This run uses the ASAP7 PDK with modified .lib files. The gates' delay, capacitance and power values were changed, so the results differ from those of the original ASAP7. The other PDK files (.lef, .gds, wire RC) are unchanged.

**src/rtl/i2s_buf_loader.sv**
```systemverilog
// i2s_buf_loader: refills the I2S transmitter's ping-pong sample RAM from a
// valid/ready sample stream. It primes the whole RAM once, then refills
// whichever half the codec reports as consumed. The lower half is refilled
// first when both are pending.
module i2s_buf_loader #(
  parameter int DATA_WIDTH = 16,
  parameter int ADDR_WIDTH = 14
) (
  input  logic                  wb_clk,
  input  logic                  wb_rst,
  input  logic                  conf_en,
  input  logic [DATA_WIDTH-1:0] s_data,
  input  logic                  s_valid,
  output logic                  s_ready,
  input  logic                  evt_lsbf,
  input  logic                  evt_hsbf,
  output logic [DATA_WIDTH-1:0] data_out,
  output logic                  wr_en,
  output logic [ADDR_WIDTH-1:0] wr_addr,
  output logic                  primed,
  output logic                  underrun,
  input  logic                  underrun_clr
);

  // First address of the upper half, and the last address of each half.
  localparam logic [ADDR_WIDTH-1:0] HALF_BASE = {1'b1, {(ADDR_WIDTH-1){1'b0}}};
  localparam logic [ADDR_WIDTH-1:0] LAST_LO   = {1'b0, {(ADDR_WIDTH-1){1'b1}}};
  localparam logic [ADDR_WIDTH-1:0] LAST_ALL  = '1;

  typedef enum logic [2:0] {
    S_IDLE    = 3'd0,
    S_PRIME   = 3'd1,
    S_WAIT    = 3'd2,
    S_FILL_LO = 3'd3,
    S_FILL_HI = 3'd4
  } state_t;

  state_t                  state_q, state_d;
  logic [ADDR_WIDTH-1:0]   ptr_q, ptr_d;
  logic                    pend_lo_q, pend_lo_d;
  logic                    pend_hi_q, pend_hi_d;
  logic                    evt_lo_q, evt_lo_d;
  logic                    evt_hi_q, evt_hi_d;
  logic                    primed_q, primed_d;
  logic                    underrun_q, underrun_d;
  logic                    wr_en_q, wr_en_d;
  logic [ADDR_WIDTH-1:0]   wr_addr_q, wr_addr_d;
  logic [DATA_WIDTH-1:0]   data_out_q, data_out_d;

  logic xfer;
  logic lo_evt;
  logic hi_evt;
  logic underrun_set;

  // Handshake and event rising edges; events only count once the RAM is primed.
  assign xfer   = s_valid && s_ready;
  assign lo_evt = evt_lsbf && !evt_lo_q && primed_q;
  assign hi_evt = evt_hsbf && !evt_hi_q && primed_q;

  // State register.
  always_ff @(posedge wb_clk or posedge wb_rst) begin
    if (wb_rst) state_q <= S_IDLE;
    else        state_q <= state_d;
  end

  // Next-state logic; dropping conf_en aborts from any state.
  always_comb begin
    state_d = state_q;
    if (!conf_en) begin
      state_d = S_IDLE;
    end else begin
      case (state_q)
        S_IDLE:    state_d = S_PRIME;
        S_PRIME:   if (xfer && ptr_q == LAST_ALL) state_d = S_WAIT;
        S_WAIT: begin
          if (pend_lo_q)      state_d = S_FILL_LO;
          else if (pend_hi_q) state_d = S_FILL_HI;
        end
        S_FILL_LO: if (xfer && ptr_q == LAST_LO)  state_d = S_WAIT;
        S_FILL_HI: if (xfer && ptr_q == LAST_ALL) state_d = S_WAIT;
        default:   state_d = S_IDLE;
      endcase
    end
  end

  // Output decode: ready is purely a function of the registered state.
  always_comb begin
    s_ready = (state_q == S_PRIME) || (state_q == S_FILL_LO) || (state_q == S_FILL_HI);
  end

  // Pointer, pending flags, status flags and the one-cycle-delayed write port.
  always_comb begin
    ptr_d        = ptr_q;
    pend_lo_d    = pend_lo_q;
    pend_hi_d    = pend_hi_q;
    primed_d     = primed_q;
    underrun_set = 1'b0;
    evt_lo_d     = evt_lsbf;
    evt_hi_d     = evt_hsbf;

    if (xfer) ptr_d = ptr_q + 1'b1;

    case (state_q)
      S_IDLE:  ptr_d = '0;
      S_PRIME: if (xfer && ptr_q == LAST_ALL) primed_d = 1'b1;
      S_WAIT: begin
        // Pending flag is consumed as the fill for that half starts.
        if (pend_lo_q) begin
          ptr_d     = '0;
          pend_lo_d = 1'b0;
        end else if (pend_hi_q) begin
          ptr_d     = HALF_BASE;
          pend_hi_d = 1'b0;
        end
      end
      default: ;
    endcase

    // A freed half that was still pending, or is being filled right now,
    // means the codec has outrun us; queue the half for another refill.
    if (lo_evt) begin
      pend_lo_d = 1'b1;
      if (pend_lo_q || state_q == S_FILL_LO) underrun_set = 1'b1;
    end
    if (hi_evt) begin
      pend_hi_d = 1'b1;
      if (pend_hi_q || state_q == S_FILL_HI) underrun_set = 1'b1;
    end

    if (!conf_en) begin
      ptr_d     = '0;
      pend_lo_d = 1'b0;
      pend_hi_d = 1'b0;
      primed_d  = 1'b0;
    end

    underrun_d = underrun_q;
    if (underrun_clr) underrun_d = 1'b0;
    if (underrun_set) underrun_d = 1'b1;

    // An accepted sample is always written, even if conf_en drops now.
    wr_en_d    = xfer;
    wr_addr_d  = xfer ? ptr_q  : wr_addr_q;
    data_out_d = xfer ? s_data : data_out_q;
  end

  // Datapath and flag registers.
  always_ff @(posedge wb_clk or posedge wb_rst) begin
    if (wb_rst) begin
      ptr_q      <= '0;
      pend_lo_q  <= 1'b0;
      pend_hi_q  <= 1'b0;
      evt_lo_q   <= 1'b0;
      evt_hi_q   <= 1'b0;
      primed_q   <= 1'b0;
      underrun_q <= 1'b0;
      wr_en_q    <= 1'b0;
      wr_addr_q  <= '0;
      data_out_q <= '0;
    end else begin
      ptr_q      <= ptr_d;
      pend_lo_q  <= pend_lo_d;
      pend_hi_q  <= pend_hi_d;
      evt_lo_q   <= evt_lo_d;
      evt_hi_q   <= evt_hi_d;
      primed_q   <= primed_d;
      underrun_q <= underrun_d;
      wr_en_q    <= wr_en_d;
      wr_addr_q  <= wr_addr_d;
      data_out_q <= data_out_d;
    end
  end

  assign wr_en    = wr_en_q;
  assign wr_addr  = wr_addr_q;
  assign data_out = data_out_q;
  assign primed   = primed_q;
  assign underrun = underrun_q;

endmodule
```
**config.mk**
```make
export PLATFORM = asap7
export DESIGN_NAME = i2s_buf_loader
export DESIGN_NICKNAME = d
export VERILOG_FILES = /design/src/rtl/i2s_buf_loader.sv
export SDC_FILE = /design/constraint.sdc
export NUM_CORES = 1
export LEC_CHECK = 0
export ABC_AREA = 1
export BUFFER_PORTS_ARGS = -buffer_cell BUFx4_ASAP7_75t_R
export CAP_MARGIN = 20
export CORE_UTILIZATION = 25
export CORNER = TC
export CTS_CLUSTER_SIZE = 12
export DETAILED_ROUTE_END_ITERATION = 6
export PLACE_DENSITY = 0.45
export SLEW_MARGIN = 0
export SYNTH_ARGS = -nofsm -noshare
export SYNTH_HDL_FRONTEND = slang
export SYNTH_SLANG_ARGS = --single-unit
export TC_NLDM_LIB_FILES = /design/modified/asap7sc7p5t_AO_RVT_TT_nldm_211120.lib /design/modified/asap7sc7p5t_INVBUF_RVT_TT_nldm_220122.lib /design/modified/asap7sc7p5t_OA_RVT_TT_nldm_211120.lib /design/modified/asap7sc7p5t_SIMPLE_RVT_TT_nldm_211120.lib /design/modified/asap7sc7p5t_SEQ_RVT_TT_nldm_220123.lib
export TNS_END_PERCENT = 50
```
**constraint.sdc**
```tcl
# times in ps, capacitances in fF
create_clock -name wb_clk -period 760 [get_ports wb_clk]
set_input_delay 38 -clock wb_clk [delete_from_list [all_inputs] [get_ports wb_clk]]
set_output_delay 38 -clock wb_clk [all_outputs]
set_load 5 [all_outputs]
```
**asap7_excerpts/config.mk**
```make
# From asap7/config.mk (excerpt)
# A value set with ?= is a default, which the design's own settings replace.
export DONT_USE_CELLS          = *x1p*_ASAP7* *xp*_ASAP7*
export DONT_USE_CELLS          += SDF* ICG*
export IO_PLACER_H             ?= M4
export IO_PLACER_V             ?= M5
export MIN_ROUTING_LAYER       ?= M2
export MIN_CLK_ROUTING_LAYER   ?= M4
export MAX_ROUTING_LAYER       ?= M7
```
**asap7_excerpts/tech.lef**
```lef
# From asap7/lef/asap7_tech_1x_201209.lef (excerpt)
LAYER M2
  TYPE ROUTING ;
  DIRECTION HORIZONTAL ;
  WIDTH 0.018 ;
  PITCH 0.045 0.036 ;
END M2
LAYER M3
  TYPE ROUTING ;
  DIRECTION VERTICAL ;
  PITCH 0.036 ;
  WIDTH 0.018 ;
END M3
LAYER M4
  TYPE ROUTING ;
  DIRECTION HORIZONTAL ;
  PITCH 0.048 ;
  WIDTH 0.024 ;
END M4
LAYER M5
  TYPE ROUTING ;
  DIRECTION VERTICAL ;
  PITCH 0.048 ;
  WIDTH 0.024 ;
END M5
LAYER M6
  TYPE ROUTING ;
  DIRECTION HORIZONTAL ;
  PITCH 0.064 ;
  WIDTH 0.032 ;
END M6
LAYER M7
  TYPE ROUTING ;
  DIRECTION VERTICAL ;
  PITCH 0.064 ;
  WIDTH 0.032 ;
  TYPE ROUTING ;
  DIRECTION VERTICAL ;
END M7
# From asap7/lef/asap7sc7p5t_28_R_1x_220121a.lef (excerpt)
SITE asap7sc7p5t
  CLASS CORE ;
  SIZE 0.054 BY 0.270 ;
END asap7sc7p5t
```
**asap7_excerpts/setRC.tcl**
```tcl
# From asap7/setRC.tcl (excerpt)
# kohm/um and fF/um, for estimates until the routed wires are extracted.
set_layer_rc -layer M2 -resistance 4.62311E-02 -capacitance 1.84542E-01
set_layer_rc -layer M3 -resistance 3.63251E-02 -capacitance 1.53955E-01
set_layer_rc -layer M4 -resistance 2.03083E-02 -capacitance 1.89434E-01
set_layer_rc -layer M5 -resistance 1.93005E-02 -capacitance 1.71593E-01
set_layer_rc -layer M6 -resistance 1.18619E-02 -capacitance 1.76146E-01
set_layer_rc -layer M7 -resistance 1.25311E-02 -capacitance 1.47030E-01
set_wire_rc -signal -resistance 3.23151E-02 -capacitance 1.73323E-01
set_wire_rc -clock -resistance 5.13971E-02 -capacitance 1.44549E-01
```
**asap7_excerpts/modified/cells.lib**
```liberty
/* Modified .lib (not the original ASAP7 values) */
/* Excerpt of the modified library that the flow read. It holds, for a selection of cell families,
   the type with the most instances after synthesis (run 1). It also covers part of the worst setup
   path after layout (run 1). Some of that path's arcs have their delay table, with only the index
   points near the path's slews and loads. The other tables are samples, cut to their first index
   points. All files have the units and conditions of the first. Other cells, attributes and tables
   are omitted. */
/* /design/modified/asap7sc7p5t_AO_RVT_TT_nldm_211120.lib (modified) */
library (asap7sc7p5t_AO_RVT_TT_nldm_211120) {
  delay_model : table_lookup;
  capacitive_load_unit (1,ff);
  leakage_power_unit : "1pW";
  time_unit : "1ps";
  voltage_unit : "1V";
  nom_voltage : 0.7;
  lu_table_template (delay_template_7x7_x1) {
    variable_1 : input_net_transition;
    variable_2 : total_output_net_capacitance;
  }
  power_lut_template (power_template_7x7_x1) {
    variable_1 : input_transition_time;
    variable_2 : total_output_net_capacitance;
  }
  cell (AO21x1_ASAP7_75t_R) {
    area : 0.08748;
    leakage_power () {
      value : 82.5064;
    }
    pin (Y) {
      direction : output;
      function : "(A1 * A2) + (B)";
      internal_power () {
        related_pin : "B";
        when : "(!A1 * !A2)";
        rise_power (power_template_7x7_x1) {
          index_1 ("5, 10");
          index_2 ("0.72, 1.44, 2.88");
          values ( \
            "0.093997, 0.0977672, 0.100854", \
            "0.0901282, 0.0936854, 0.0968855" \
          );
        }
      }
    }
    pin (A1) {
      direction : input;
      capacitance : 0.656109;
    }
    pin (A2) {
      direction : input;
      capacitance : 0.672624;
    }
    pin (B) {
      direction : input;
      capacitance : 0.67347;
    }
  }
  cell (AOI21x1_ASAP7_75t_R) {
    area : 0.11664;
    pin (Y) {
      direction : output;
      function : "(!A1 * !B) + (!A2 * !B)";
      timing () {
        related_pin : "A1";
        timing_sense : negative_unate;
        timing_type : combinational;
        cell_fall (delay_template_7x7_x1) {
          index_1 ("20, 40, 80, 160");
          index_2 ("5.76, 11.52");
          values ( \
            "30.1023, 48.0902", \
            "37.6521, 55.5673", \
            "49.5504, 70.4796", \
            "65.553, 93.0744" \
          );
        }
      }
    }
    pin (A1) {
      direction : input;
      capacitance : 1.31277;
    }
    pin (A2) {
      direction : input;
      capacitance : 1.13668;
    }
    pin (B) {
      direction : input;
      capacitance : 1.33856;
    }
  }
}
/* /design/modified/asap7sc7p5t_INVBUF_RVT_TT_nldm_220122.lib (modified) */
library (asap7sc7p5t_INVBUF_RVT_TT_nldm_211120) {
  lu_table_template (delay_template_7x7_x1) {
    variable_1 : input_net_transition;
    variable_2 : total_output_net_capacitance;
  }
  cell (BUFx3_ASAP7_75t_R) {
    area : 0.08748;
    pin (Y) {
      direction : output;
      function : "A";
      timing () {
        related_pin : "A";
        timing_sense : positive_unate;
        timing_type : combinational;
        cell_fall (delay_template_7x7_x1) {
          index_1 ("40, 80");
          index_2 ("11.52, 23.04, 46.08");
          values ( \
            "42.3488, 55.2918, 81.0448", \
            "51.8292, 64.8993, 90.6628" \
          );
        }
      }
    }
    pin (A) {
      direction : input;
      capacitance : 0.686253;
    }
  }
  cell (BUFx6f_ASAP7_75t_R) {
    area : 0.1458;
    leakage_power () {
      value : 335.603;
    }
    pin (Y) {
      direction : output;
      function : "A";
    }
    pin (A) {
      direction : input;
      capacitance : 1.31113;
    }
  }
  cell (INVx1_ASAP7_75t_R) {
    area : 0.04374;
    leakage_power () {
      value : 28.1373;
    }
    pin (Y) {
      direction : output;
      function : "!A";
      timing () {
        related_pin : "A";
        timing_sense : negative_unate;
        timing_type : combinational;
        cell_rise (delay_template_7x7_x1) {
          index_1 ("5, 10");
          index_2 ("0.72, 1.44, 2.88");
          values ( \
            "11.4659, 16.3365, 25.8553", \
            "14.4409, 19.2824, 28.7394" \
          );
        }
      }
    }
    pin (A) {
      direction : input;
      capacitance : 0.836903;
    }
  }
}
/* /design/modified/asap7sc7p5t_OA_RVT_TT_nldm_211120.lib (modified) */
library (asap7sc7p5t_OA_RVT_TT_nldm_211120) {
  lu_table_template (delay_template_7x7_x1) {
    variable_1 : input_net_transition;
    variable_2 : total_output_net_capacitance;
  }
  cell (OA21x2_ASAP7_75t_R) {
    area : 0.10206;
    leakage_power () {
      value : 170.709;
    }
    pin (Y) {
      direction : output;
      function : "(A1 * B) + (A2 * B)";
      timing () {
        related_pin : "A1";
        timing_sense : positive_unate;
        timing_type : combinational;
        cell_rise (delay_template_7x7_x1) {
          index_1 ("5, 10");
          index_2 ("1.44, 2.88");
          values ( \
            "29.2385, 34.3507", \
            "31.3467, 36.4554" \
          );
        }
      }
    }
    pin (A1) {
      direction : input;
      capacitance : 0.54359;
    }
    pin (A2) {
      direction : input;
      capacitance : 0.573193;
    }
    pin (B) {
      direction : input;
      capacitance : 0.561201;
    }
  }
}
/* /design/modified/asap7sc7p5t_SIMPLE_RVT_TT_nldm_211120.lib (modified) */
library (asap7sc7p5t_SIMPLE_RVT_TT_nldm_211120) {
  lu_table_template (delay_template_7x7_x1) {
    variable_1 : input_net_transition;
    variable_2 : total_output_net_capacitance;
  }
  power_lut_template (power_template_7x7_x1) {
    variable_1 : input_transition_time;
    variable_2 : total_output_net_capacitance;
  }
  cell (AND2x2_ASAP7_75t_R) {
    area : 0.08748;
    leakage_power () {
      value : 133.31;
    }
    pin (Y) {
      direction : output;
      function : "(A * B)";
    }
    pin (A) {
      direction : input;
      capacitance : 0.492993;
    }
    pin (B) {
      direction : input;
      capacitance : 0.536848;
    }
  }
  cell (AND3x1_ASAP7_75t_R) {
    area : 0.08748;
    pin (Y) {
      direction : output;
      function : "(A * B * C)";
      timing () {
        related_pin : "B";
        timing_sense : positive_unate;
        timing_type : combinational;
        cell_rise (delay_template_7x7_x1) {
          index_1 ("20, 40, 80");
          index_2 ("0.72, 1.44");
          values ( \
            "30.5798, 34.8923", \
            "35.0967, 39.557", \
            "41.8678, 46.358" \
          );
        }
      }
    }
    pin (A) {
      direction : input;
      capacitance : 0.60155;
    }
    pin (B) {
      direction : input;
      capacitance : 0.564075;
    }
    pin (C) {
      direction : input;
      capacitance : 0.563336;
    }
  }
  cell (NAND2x1_ASAP7_75t_R) {
    area : 0.08748;
    leakage_power () {
      value : 54.7413;
    }
    pin (Y) {
      direction : output;
      function : "(!A) + (!B)";
    }
    pin (A) {
      direction : input;
      capacitance : 1.0892;
    }
    pin (B) {
      direction : input;
      capacitance : 1.08936;
    }
  }
  cell (NAND2x2_ASAP7_75t_R) {
    area : 0.1458;
    pin (Y) {
      direction : output;
      function : "(!A) + (!B)";
      timing () {
        related_pin : "A";
        timing_sense : negative_unate;
        timing_type : combinational;
        cell_rise (delay_template_7x7_x1) {
          index_1 ("80, 160");
          index_2 ("1.44, 2.88");
          values ( \
            "48.268, 57.9178", \
            "67.1712, 80.0419" \
          );
        }
      }
    }
    pin (A) {
      direction : input;
      capacitance : 2.11425;
    }
    pin (B) {
      direction : input;
      capacitance : 2.24347;
    }
  }
  cell (NOR2x1_ASAP7_75t_R) {
    area : 0.08748;
    leakage_power () {
      value : 42.6727;
    }
    pin (Y) {
      direction : output;
      function : "(!A * !B)";
      timing () {
        related_pin : "A";
        timing_sense : negative_unate;
        timing_type : combinational;
        cell_rise (delay_template_7x7_x1) {
          index_1 ("5, 10");
          index_2 ("0.72, 1.44, 2.88");
          values ( \
            "12.6298, 16.4477, 23.9691", \
            "14.6759, 18.524, 26.0845" \
          );
        }
      }
      internal_power () {
        related_pin : "B";
        rise_power (power_template_7x7_x1) {
          index_1 ("5, 10");
          index_2 ("0.72, 1.44, 2.88");
          values ( \
            "0.200711, 0.204645, 0.207471", \
            "0.194348, 0.200401, 0.20208" \
          );
        }
      }
    }
    pin (A) {
      direction : input;
      capacitance : 1.13154;
    }
    pin (B) {
      direction : input;
      capacitance : 1.14941;
    }
  }
  cell (OR3x1_ASAP7_75t_R) {
    area : 0.08748;
    leakage_power () {
      value : 54.3326;
    }
    pin (Y) {
      direction : output;
      function : "(A) + (B) + (C)";
      timing () {
        related_pin : "A";
        timing_sense : positive_unate;
        timing_type : combinational;
        cell_rise (delay_template_7x7_x1) {
          index_1 ("5, 10");
          index_2 ("0.72, 1.44");
          values ( \
            "16.897, 20.7835", \
            "19.0251, 22.9043" \
          );
        }
      }
    }
    pin (A) {
      direction : input;
      capacitance : 0.715726;
    }
    pin (B) {
      direction : input;
      capacitance : 0.669205;
    }
    pin (C) {
      direction : input;
      capacitance : 0.669551;
    }
  }
  cell (TIEHIx1_ASAP7_75t_R) {
    area : 0.04374;
    leakage_power () {
      value : 0.596246;
    }
    pin (H) {
      direction : output;
      function : "1";
    }
  }
}
/* /design/modified/asap7sc7p5t_SEQ_RVT_TT_nldm_220123.lib (modified) */
library (asap7sc7p5t_SEQ_RVT_TT_nldm_220123) {
  lu_table_template (delay_template_7x7) {
    variable_1 : input_net_transition;
    variable_2 : total_output_net_capacitance;
  }
  power_lut_template (passive_power_template_7x1) {
    variable_1 : input_transition_time;
  }
  cell (DFFASRHQNx1_ASAP7_75t_R) {
    area : 0.37908;
    leakage_power () {
      value : 161.591;
    }
    pin (QN) {
      direction : output;
      function : "IQN";
      timing () {
        related_pin : "CLK";
        timing_sense : non_unate;
        timing_type : rising_edge;
        cell_fall (delay_template_7x7) {
          index_1 ("20, 40, 80");
          index_2 ("5.76, 11.52");
          values ( \
            "165.474, 207.203", \
            "176.42, 218.179", \
            "192.293, 234.059" \
          );
        }
      }
    }
    pin (CLK) {
      direction : input;
      capacitance : 0.481415;
      internal_power () {
        when : "(!D * !RESETN * !SETN * !QN)";
        rise_power (passive_power_template_7x1) {
          index_1 ("5, 10, 20");
          values ( \
            "0.272354, 0.26939, 0.264413" \
          );
        }
      }
    }
    pin (D) {
      direction : input;
      capacitance : 0.584146;
    }
    pin (RESETN) {
      direction : input;
      capacitance : 0.769382;
    }
    pin (SETN) {
      direction : input;
      capacitance : 1.12263;
    }
    ff (IQN,IQNN) {
      clear : "!SETN";
      clocked_on : "CLK";
      next_state : "!D";
      preset : "!RESETN";
    }
  }
}
```
(results with the modified .lib)
== Use of the excerpt's cells after synthesis (run 1) ==
Cells by type
  DFFASRHQNx1: number 54, area of all instances 20.470 µm²
  INVx1: number 54, area of all instances 2.362 µm²
  AO21x1: number 41, area of all instances 3.587 µm²
  NOR2x1: number 40, area of all instances 3.499 µm²
  AOI21x1: number 13, area of all instances 1.516 µm²
  AND2x2: number 12, area of all instances 1.050 µm²
  AND3x1: number 8, area of all instances 0.700 µm²
  OA21x2: number 5, area of all instances 0.510 µm²
  NAND2x1: number 5, area of all instances 0.437 µm²
  BUFx6f: number 4, area of all instances 0.583 µm²
  NAND2x2: number 3, area of all instances 0.437 µm²
  BUFx3: number 2, area of all instances 0.175 µm²
  OR3x1: number 1, area of all instances 0.087 µm²
  TIEHIx1: number 1, area of all instances 0.044 µm²
  other types (14): number 41, area of all instances 5.380 µm²
  all cells: number 284, area of all instances 40.839 µm²

== Slew, load and delay along the final worst setup path (run 1) ==
With extracted wires. A load is pins plus wire; the timer also models wire resistance, so a delay can differ from the table's value at that load.
Launch
  path type: register to register
  clock arrival at the launching flip-flop: 62.9 ps
Arcs
  DFFASRHQNx1: timing arc CLK -> QN, transitions rise -> fall, input wire delay 0.0 ps, slew at the input 31.4 ps, fanout 5, load 9.18 fF, cell delay 196.2 ps, output arrival 259.1 ps
  NAND2x2: timing arc A -> Y, transitions fall -> rise, input wire delay 0.4 ps, slew at the input 158.1 ps, fanout 2, load 2.56 fF, cell delay 76.6 ps, output arrival 336.1 ps
  AOI21x1: timing arc A1 -> Y, transitions rise -> fall, input wire delay 0.2 ps, slew at the input 77.9 ps, fanout 6, load 6.16 fF, cell delay 50.1 ps, output arrival 386.4 ps
  BUFx3: timing arc A -> Y, transitions fall -> fall, input wire delay 0.7 ps, slew at the input 63.0 ps, fanout 27, load 28.19 fF, cell delay 60.4 ps, output arrival 447.6 ps
  AND2x2: timing arc B -> Y, transitions fall -> fall, input wire delay 3.5 ps, slew at the input 80.1 ps, fanout 3, load 3.19 fF, cell delay 50.9 ps, output arrival 501.9 ps
  NAND2x1: timing arc B -> Y, transitions fall -> rise, input wire delay 0.2 ps, slew at the input 21.0 ps, fanout 1, load 0.62 fF, cell delay 21.8 ps, output arrival 523.9 ps
  AND3x1: timing arc B -> Y, transitions rise -> rise, input wire delay 0.0 ps, slew at the input 44.5 ps, fanout 1, load 0.70 fF, cell delay 35.7 ps, output arrival 559.7 ps
At the end point
  data arrival time: 559.7 ps
  required time: 793.5 ps
  setup slack: 233.7 ps

(results with the modified .lib)
==> results.md, run 1 <==
* Total negative slack at 0 ps
* Synth Cell Area at 40.8 sq um
* Resize count post-CTS at 0
* Htree depth at 2
* DRC errors left at 0
* Die W at between 10 and 15 um
* Clock root cell: BUFx4
* Compound-Gate Fraction of Synth Area at 18.8%
* Final Hold Fails at 0
* Pwr/cell area at around 4000 nW/um^2
* Status: finished, final reports clean
* RSZ-0062 raised after global routing: no
* Syn Area/Cell at 0.144 sq um
* Max transition margin at 42.0%
* Static Leak at between 20 and 30 nW
* Crit share post-route at 69.2%
* DIE HEIGHT at 14.8 um
* Clock sink count at 54
* Clock Skew at 4.15 ps
* Inserted Clock Buffers at 5
* Via count at 2815
* FP Rows at 47
* WP data arrival at 560 ps
* Max Cap Viol at 0
* Crit. End Element: register
* Largest family of logic cells by synthesized area: simple AND/OR/NAND/NOR gates
* Hpwl dp at 576 um
* Tmin final at 526 ps
* Final setup violating endpoints at 0
* Slew Viols, Final at 0
* Clock latency on the worst-skew pair at about 63 ps
* DRT Wirelength at 798 um
* Register area at 20.5 sq um
* ANT nets after route at 0
* Post-Syn Instances at 284
* Worst-margin pin slew at 186 ps
* Diode count at 0
* Sequential area share after synthesis at between 50 and 60%
* Vias in the first global route at 2656
* Routed wl M4 at approximately 67 um
* #FFs+latches synth at 54
* FMAX at 1.90 GHz
* Post-synthesis simple-gate area fraction at 21.4%
* Peak supply drop at roughly 890 uV
* First-pass GRT wire length at roughly 1300 um
* All-layer global routing usage at between 4 and 5%
* M2 WL at 338 um
* Initial Utilization at around 25%
* PortBufs at 56
* Die area at around 220 sq um
* Top Metal Used: M5
* Netlist cell types at 28
* Xor-xnor portion of the synthesized cell area at 0%
* # hold bufs at CTS at 30
* Core area at about 160 sq um
* Synth warnings at 1
* CP max FO at 27
* # fillers at between 700 and 800
* Total gr overflow at 0
* Routed wl M3 at between 300 and 400 um
* # nets final at approximately 460
* GP Congestion at 0.513
* Initial DRC count at 50
* Routed WL per cell at 1.51 um
* Clock Pin Slew Worst Setup and Hold Paths at about 31 ps
* Clock Path Buffers at 2
* Top Ports at 57
* Adder-Cell Fraction of Synth Area at 0%
* Top_reg_cell synth: DFFASRHQNx1
* Critical path class: register to register
* CP Launch Type: register
* Ratio of cells with drive above 1 in the final layout at 34.8%
* Synth async-reset ratio at 100%
* WHS at 3.90 ps
* Vias/cell at around 5.3
* Layout area overhead at 33.0%
* Largest net degree at the start of global routing at 55
* Hold crit path type: input pin to register
* Critical path data required time at roughly 790 ps
* Area of the multi-input gates at about 16 sq um
* Post-CTS Setup Repair Bufs at 0
* Drt first pass iters at 2
* CTS tree: built
==> critical path, cell delays in order, from the launching register on <==
cell,delay [ps]
DFFASRHQNx1,196
NAND2x2,77
AOI21x1,50
BUFx3,60
AND2x2,51
NAND2x1,22
AND3x1,36
==> power breakdown <==
part | leakage, nW | switching, W | internal [W]
Combinational | 22.4 | 0.0000497 | 0.0000426
Sequential | 4.60 | 0.00000906 | 0.0000726
Clock | 0.616 | 0.0000285 | 0.0000183
Total | 27.6 | 0.0000873 | 0.000134
==> sequential cells by signal, summed over array words and instances (netlist names), 3 cells and up <==
signal and cells:
data_out 16, ptr_q 14, wr_addr 14, state_q 3
==> synthesized netlist by cell type, types with 3 or more instances <==
cell         number  area, sq um
DFFASRHQNx1      54         20.5
INVx1            54         2.36
AO21x1           41         3.59
NOR2x1           40         3.50
AOI21x1          13         1.52
AND2x2           12         1.05
AND3x1            8        0.700
AND2x4            5        0.729
AND4x1            5        0.510
INVx2             5        0.292
NAND2x1           5        0.437
OA21x2            5        0.510
AO31x2            4        0.933
BUFx6f            4        0.583
OAI21x1           4        0.467
AND3x2            3        0.306
AO21x2            3        0.306
NAND2x2           3        0.437
NAND3x1           3        0.481
==> area by class of cell <==
class | count | area share, %
tie | 54 | 4.35
multi-input combinational | 160 | 30.2
inverter | 60 | 5.13
clock inverter | 2 | 0.242
tap | 94 | 5.05
clock buffer | 6 | 1.07
timing repair buffer | 98 | 16.2
sequential | 54 | 37.7
==> stage by stage <==
| step | instance area, sq um | cells | total power (W) | util (%) | worst slack (ps) |
|---|---|---|---|---|---|
| 6_report | 54.3 | 528 | 0.000221 | 33.6 | 234 |
| 5_1_grt | 54.3 | 528 | 0.000229 | 33.6 | 217 |
| 4_1_cts | 53.6 | 519 | 0.000222 | 33.2 | 234 |
| 3_5_place_dp | 50.7 | 481 | 0.000173 | 31.4 | 236 |
| 3_3_place_gp | 50.7 | 481 | 0.000172 | 31.4 | 241 |
| 2_1_floorplan | 43.2 | 337 | 0.000145 | - | 301 |
==> path summary, 6_finish.rpt <==
check | cells after the start | start | slack [ps] | to
worst max-delay path | 6 | state_q[2] | 234 | ptr_q[2]
worst min-delay path | 3 | s_data[2] | 4 | data_out[2]
worst max register to register | 6 | state_q[2] | 234 | ptr_q[2]
worst min register to register | 2 | wr_addr[0] | 125 | wr_addr[0]
max in group asynchronous | 4 | wb_rst | 690 | wr_addr[3]
min in group asynchronous | 4 | wb_rst | 14 | wr_addr[9]
==> logic make-up after synthesis <==
kind of cell,Yosys count
AO/OA/AOI/OAI,72
buffers and inverters,69
flip-flops,54
other,1
AND/OR/NAND/NOR,88
==> routing by layer <==
metal	global-route usage (%)	vias up
M7	0	-
M1	-	1129
M4	2.05	24
M3	8.96	94
M5	1.33	0
M6	0	0
M2	10.3	1568
==> cells in the final DEF (no fill, tap or decap), types with 6 or more instances in the layout <==
cell type,count
INVx1,53
BUFx2,40
DFFASRHQNx1,54
AND3x1,8
AND2x2,12
AOI21x1,13
BUFx4,61
TIEHIx1,54
NOR2x1,40
INVx2,6
AO21x1,41
(Power assumes the default switching activity.)
==> inputs of run 2 (changes only) <==
- clock period: 760 -> 490 ps (I/O delays scaled with it)
(results with the modified .lib)
==> results.md, run 2 (same netlist as run 1, synthesis figures left out) <==
* Status: finished, final reports clean
* Sequential power share at 35.0% (-2.0 points)
* Reg-to-reg endpoint: ptr_q[12]
* Die W at 14.8 um (unchanged)
* Clock sink count at 54 (unchanged)
* Htree depth at 2 (unchanged)
* Slew Viols, Final at 0 (unchanged)
* FP Rows at 47 (unchanged)
* Final setup violating endpoints at 0 (unchanged)
* Max Cap Viol at 0 (unchanged)
* Worst-margin pin slew at 194 ps (+7.79 ps)
* Total negative slack at 0 ps (unchanged)
* Initial Utilization at 25.3% (unchanged)
* Hold Path End: ptr_q[13]
* Commonest cells after routing, fill and taps aside: 61 x BUFx4, 54 x DFFASRHQNx1, 54 x TIEHIx1, 53 x INVx1, 48 x BUFx2
* Max transition margin at 39.5% (-2.4 points)
* Pwr/cell area at 6470 nW/um^2 (+59%)
* Final Hold Fails at 0 (unchanged)
* First-pass GRT wire length at 1310 um (+2.8%)
* CP max stage delay at 152 ps (-45 ps)
* Layout area overhead at 36.1%
* Reg2Reg Depth at 7 (+1)
* Diode count at 0 (unchanged)
* Critical path data required time at 522 ps (-271 ps)
* DIE HEIGHT at 14.8 um (unchanged)
* Top Metal Used: M5
* Hold crit path type: input pin to register
* Die area at 218 sq um (unchanged)
* CP max stage cell: DFFASRHQNx1
* ANT nets after route at 0 (unchanged)
* Clock Skew at 4.71 ps (+0.563 ps)
* PortBufs at 56 (unchanged)
* Via count at 2839 (+0.85%)
* Routed wl M3 at 369 um (-0.27%)
* Pint at 0.000224 W (+68%)
* Top Ports at 57 (unchanged)
* Hold path start: conf_en
* All-layer global routing usage at 4.73% (+0.11 points)
* Worst slack at placement at 53.3 ps (-183 ps)
* Clock Path Buffers at 2 (unchanged)
* Critical path class: register to register
* Clk pwr share at 24.4% (+3.2 points)
* Net Sw Frac at 37.8% (-1.7 points)
* Critical Path Stages at 7 (+1)
* Delay-heaviest family, CP: flip-flops
* Initial DRC count at 51 (+2.0%)
* Ratio of cells with drive above 1 in the final layout at 36.7% (+1.9 points)
* GP Congestion at 0.530 (+3.3%)
* DRT Wirelength at 795 um (-0.38%)
* Flop-to-flop setup slack at 53 ps (-181 ps)
* Tmin final at 437 ps (-88.9 ps)
* Switch Pwr at 0.000136 W (+56%)
* FMAX at 2.29 GHz (+20%)
* CTS tree: built
* Commonest non-fill, non-tap cell in the layout: BUFx4
* Crit. End Element: register
* WHS at 4.30 ps (+0.396 ps)
* Routed WL per cell at 1.47 um (-2.8%)
* Routed wl M4 at 69 um (+3.0%)
* Comb pwr share at 40.6% (-1.2 points)
* Worst path cell trace: INVx1 -> AND3x2 -> AND2x4 -> INVx2 -> AO21x2 -> AO21x2 -> NOR2x2
* Largest net degree at the start of global routing at 39 (-29%)
* Crit share post-route at 89.3% (+20 points)
* Total gr overflow at 0 (unchanged)
* Total Power at 0.000360 W (+63%)
* WP data arrival at 470 ps (-90 ps)
* RSZ-0062 raised after global routing: no
* Static Leak at 29.1 nW (+5.6%)
* Peak supply drop at 1630 uV (+84%)
* Clock root cell: BUFx4
* Core area at 162 sq um (unchanged)
* Inserted Clock Buffers at 5 (unchanged)
* Vias in the first global route at 2770 (+4.3%)
* WP buf/inv at 2 (+1)
* Max reg flops at 16 (unchanged)
* M2 WL at 337 um (-0.30%)
* Clock latency on the worst-skew pair at 64 ps (about the same)
* Clock Pin Slew Worst Setup and Hold Paths at 32 ps (about the same)
* Drt first pass iters at 2 (unchanged)
* Cells on Worst Hold Path at 4 (+1)
* # fillers at 797 (+2.4%)
* CP max FO at 5 (-81%)
* DRC errors left at 0 (unchanged)
* Hpwl dp at 576 um (about the same)
* # nets final at 469 (+2.9%)
* Crit-path most repeated cell: AO21x2
* Vias/cell at 5.25 (-1.6%)
* Final WS setup at 52.6 ps (-181 ps)
* CP Launch Type: register
* Worst R2R Start: state_q[1]
-- run 2: cell count changes in the layout (fill, tap and decap cells not counted), sizes merged --
cell and delta:
INV -1, BUF +14
-- run 2: layer usage --
metal,track usage (%),vias up
M5,1.40,0
M4,2.16,27
M7,0,-
M6,0,0
M1,-,1155
M3,9.09,99
M2,10.5,1558
-- run 2: what timing repair did --
action / CTS / global route
endpoints found under the hold margin: 60 / 1
gates resized for setup: 0 / 0
hold buffers: 47 / 1
setup buffers: 0 / 0
-- run 2: power groups by stage --
stage          sequential [W]  combinational [W]  clock (W)
2_1_floorplan        0.000129          0.0000953          0
3_3_place_gp         0.000129           0.000139          0
3_5_place_dp         0.000129           0.000139          0
4_1_cts              0.000126           0.000147  0.0000908
5_1_grt              0.000127           0.000153  0.0000939
6_report             0.000126           0.000146  0.0000878
-- run 2: area by class of cell --
class                           instances  area, sq um  area share [%]
Tie cell                               54         2.36            4.25
Timing Repair Buffer                  111         9.89            17.8
Multi-Input combinational cell        160         16.4            29.5
Tap cell                               94         2.74            4.93
Sequential cell                        54         20.5            36.8
Clock inverter                          1       0.0875           0.157
Inverter                               60         2.78            5.01
Clock buffer                            7        0.860            1.55
-- run 2: worst max path at each step --
stage | from | end | slack (ps)
finish | state_q[1] | ptr_q[12] | 53
detailed placement | state_q[1] | ptr_q[12] | 53
global placement | state_q[1] | ptr_q[12] | 57
floorplan | state_q[2] | ptr_q[12] | 31
CTS | state_q[1] | ptr_q[12] | 52
global route | state_q[1] | ptr_q[12] | 38
-- run 2: metrics by stage --
stage / area [sq um] / std cells / utilization (%)
after floorplan: 43.2 / 337 / -
after global placement: 51.1 / 485 / 31.6
after detailed placement: 51.1 / 485 / 31.6
after CTS: 55.5 / 540 / 34.3
after global routing: 55.6 / 541 / 34.4
final: 55.6 / 541 / 34.4
-- run 2: worst reg2reg max path, stage by stage (launching register included) --
cell and delay (ps):
DFFASRHQNx1 152, INVx1 64, AND3x2 46, AND2x4 26, INVx2 21, AO21x2 45, AO21x2 39, NOR2x2 13
==> inputs of run 3 (changes only) <==
- CORE_UTILIZATION: 25 -> 47
- PLACE_DENSITY: 0.45 -> 0.71
(results with the modified .lib)
==> results.md, run 3 (same netlist as run 1, synthesis figures left out) <==
* First-pass GRT wire length at 1330 um (+1.6%)
* # fillers at 464 (-42%)
* Die area at 128 sq um (-41%)
* CTS tree: built
* Initial DRC count at 61 (+20%)
* Reg2Reg Depth at 7 (unchanged)
* FMAX at 2.24 GHz (-2.1%)
* Initial Utilization at 47.9% (+23 points)
* Clock Skew at 7.96 ps (+3.24 ps)
* Slew Viols, Final at 0 (unchanged)
* Clock latency on the worst-skew pair at 63 ps (about the same)
* Clock Pin Slew Worst Setup and Hold Paths at 52 ps (+19 ps)
* Critical path class: register to register
* ANT nets after route at 0 (unchanged)
* Commonest non-fill, non-tap cell in the layout: BUFx2
* Clk pwr share at 19.7% (-4.7 points)
* Max Cap Viol at 0 (unchanged)
* Commonest cells after routing, fill and taps aside: 70 x BUFx2, 56 x BUFx4, 54 x DFFASRHQNx1, 54 x TIEHIx1, 53 x INVx1
* Status: finished, final reports clean
* Worst slack at placement at 50.3 ps (-2.91 ps)
* DRC errors left at 0 (unchanged)
* Clock root cell: BUFx2
* Top Ports at 57 (unchanged)
* CP Launch Point: state_q[1]
* Area post-placement at 50.2 sq um (-1.8%)
* Vias in the first global route at 2954 (+6.6%)
* WP data arrival at 482 ps (+12 ps)
* Inserted Clock Buffers at 5 (unchanged)
* Design Area, Final at 55.6 sq um (about the same)
* Sequential power share at 34.7% (-0.3 points)
* Final setup violating endpoints at 0 (unchanged)
* Max transition margin at 16.1% (-23 points)
* Worst R2R Start: state_q[1]
* Static Leak at 29.5 nW (+1.4%)
* Routed WL per cell at 1.50 um (+1.8%)
* Htree depth at 2 (unchanged)
* Switch Pwr at 0.000141 W (+3.4%)
* FP Rows at 34 (-28%)
* Final Hold Fails at 0 (unchanged)
* Post-layout util at 65.3% (+31 points)
* Tmin final at 447 ps (+9.41 ps)
* Clock sink count at 54 (unchanged)
* DRT Wirelength at 793 um (-0.25%)
* Total gr overflow at 0 (unchanged)
* Die W at 11.3 um (-23%)
* # nets final at 484 (+3.2%)
* Hold crit path type: input pin to register
* Worst-margin pin slew at 268 ps (+74.9 ps)
* Clock Path Buffers at 2 (unchanged)
* CP max FO at 5 (unchanged)
* CP Launch Type: register
* Vias/cell at 5.62 (+7.1%)
* Diode count at 0 (unchanged)
* PortBufs at 56 (unchanged)
* Crit. End Element: register
* Comb pwr share at 45.6% (+5.0 points)
* GP Congestion at 0.525 (-0.91%)
* Final WS setup at 43.2 ps (-9.41 ps)
* Layout area overhead at 36.2% (about the same)
* Core area at 85.3 sq um (-47%)
* Hpwl dp at 531 um (-7.9%)
* Ratio of cells with drive above 1 in the final layout at 38.7% (+2.1 points)
* Drt first pass iters at 3 (+1)
* Crit share post-route at 91.2% (+1.9 points)
* Net Sw Frac at 38.7% (+0.90 points)
* All-layer global routing usage at 8.09% (+3.4 points)
* DIE HEIGHT at 11.3 um (-23%)
* RSZ-0062 raised after global routing: no
* Post-CTS Setup Repair Bufs at 0 (unchanged)
* Pwr/cell area at 6530 nW/um^2 (+0.92%)
* Cells on Worst Hold Path at 4 (unchanged)
* Critical path data required time at 525 ps (+3 ps)
* Total negative slack at 0 ps (unchanged)
* Pint at 0.000223 W (-0.46%)
* Hold path start: conf_en
* Largest net degree at the start of global routing at 55 (+41%)
* Peak supply drop at 2430 uV (+49%)
* Via count at 2980 (+5.0%)
* Max reg flops at 16 (unchanged)
run 3: changes by cell type in the layout (fill, tap and decap cells not counted), sizes merged:
cell and delta:
BUF +15
run 3: power by group through the flow:
stage	clock, W	combinational, W	sequential, W
2_1_floorplan	0	0.0000953	0.000129
3_3_place_gp	0	0.000137	0.000129
3_5_place_dp	0	0.000139	0.000129
4_1_cts	0.0000730	0.000165	0.000126
5_1_grt	0.0000761	0.000172	0.000127
6_report	0.0000717	0.000166	0.000126
run 3: path summary, 6_finish.rpt:
path	end	slack, ps
max	ptr_q[8]	43
min	primed	3
max reg2reg	ptr_q[8]	43
min reg2reg	wr_addr[0]	127
max in group asynchronous	ptr_q[10]	401
min in group asynchronous	data_out[14]	16
run 3: area by class of cell:
class,instances,area (sq um),area share (%)
Timing Repair Buffer,126,10.9,19.6
Clock inverter,1,0.0875,0.157
Tap cell,68,1.98,3.56
Clock buffer,7,0.642,1.15
Inverter,60,2.78,5.01
Multi-Input combinational cell,160,16.4,29.5
Tie cell,54,2.36,4.25
Sequential cell,54,20.5,36.8
run 3: timing repair:
action                     4_1_cts  5_1_grt
gates resized for setup          0        0
setup endpoints to repair        0        0
hold buffers                    64        0
hold endpoints to repair        78        0
run 3: critical path, cell delays in order, from the launching register on:
cell	delay (ps)
DFFASRHQNx1	160
INVx1	65
AND3x2	46
AND2x4	27
INVx2	22
AO21x2	45
AO21x2	38
NOR2x2	13
run 3: per-stage QoR:
stage          hold slack [ps]  total power, W  std cells
6_report                  3.30        0.000363        530
5_1_grt                   1.05        0.000376        530
4_1_cts                   1.94        0.000363        530
3_5_place_dp              31.3        0.000268        458
3_3_place_gp              31.3        0.000266        458
2_1_floorplan             4.47        0.000225        337
run 3: layer usage:
| layer | vias to the layer above | global-route usage [%] | wire (um) |
|---|---|---|---|
| M7 | - | 0 | 0 |
| M2 | 1626 | 17.5 | 289 |
| M4 | 31 | 2.25 | 69 |
| M5 | 0 | 2.33 | 29 |
| M3 | 138 | 17.4 | 405 |
| M1 | 1185 | - | - |
| M6 | 0 | 0 | 0 |
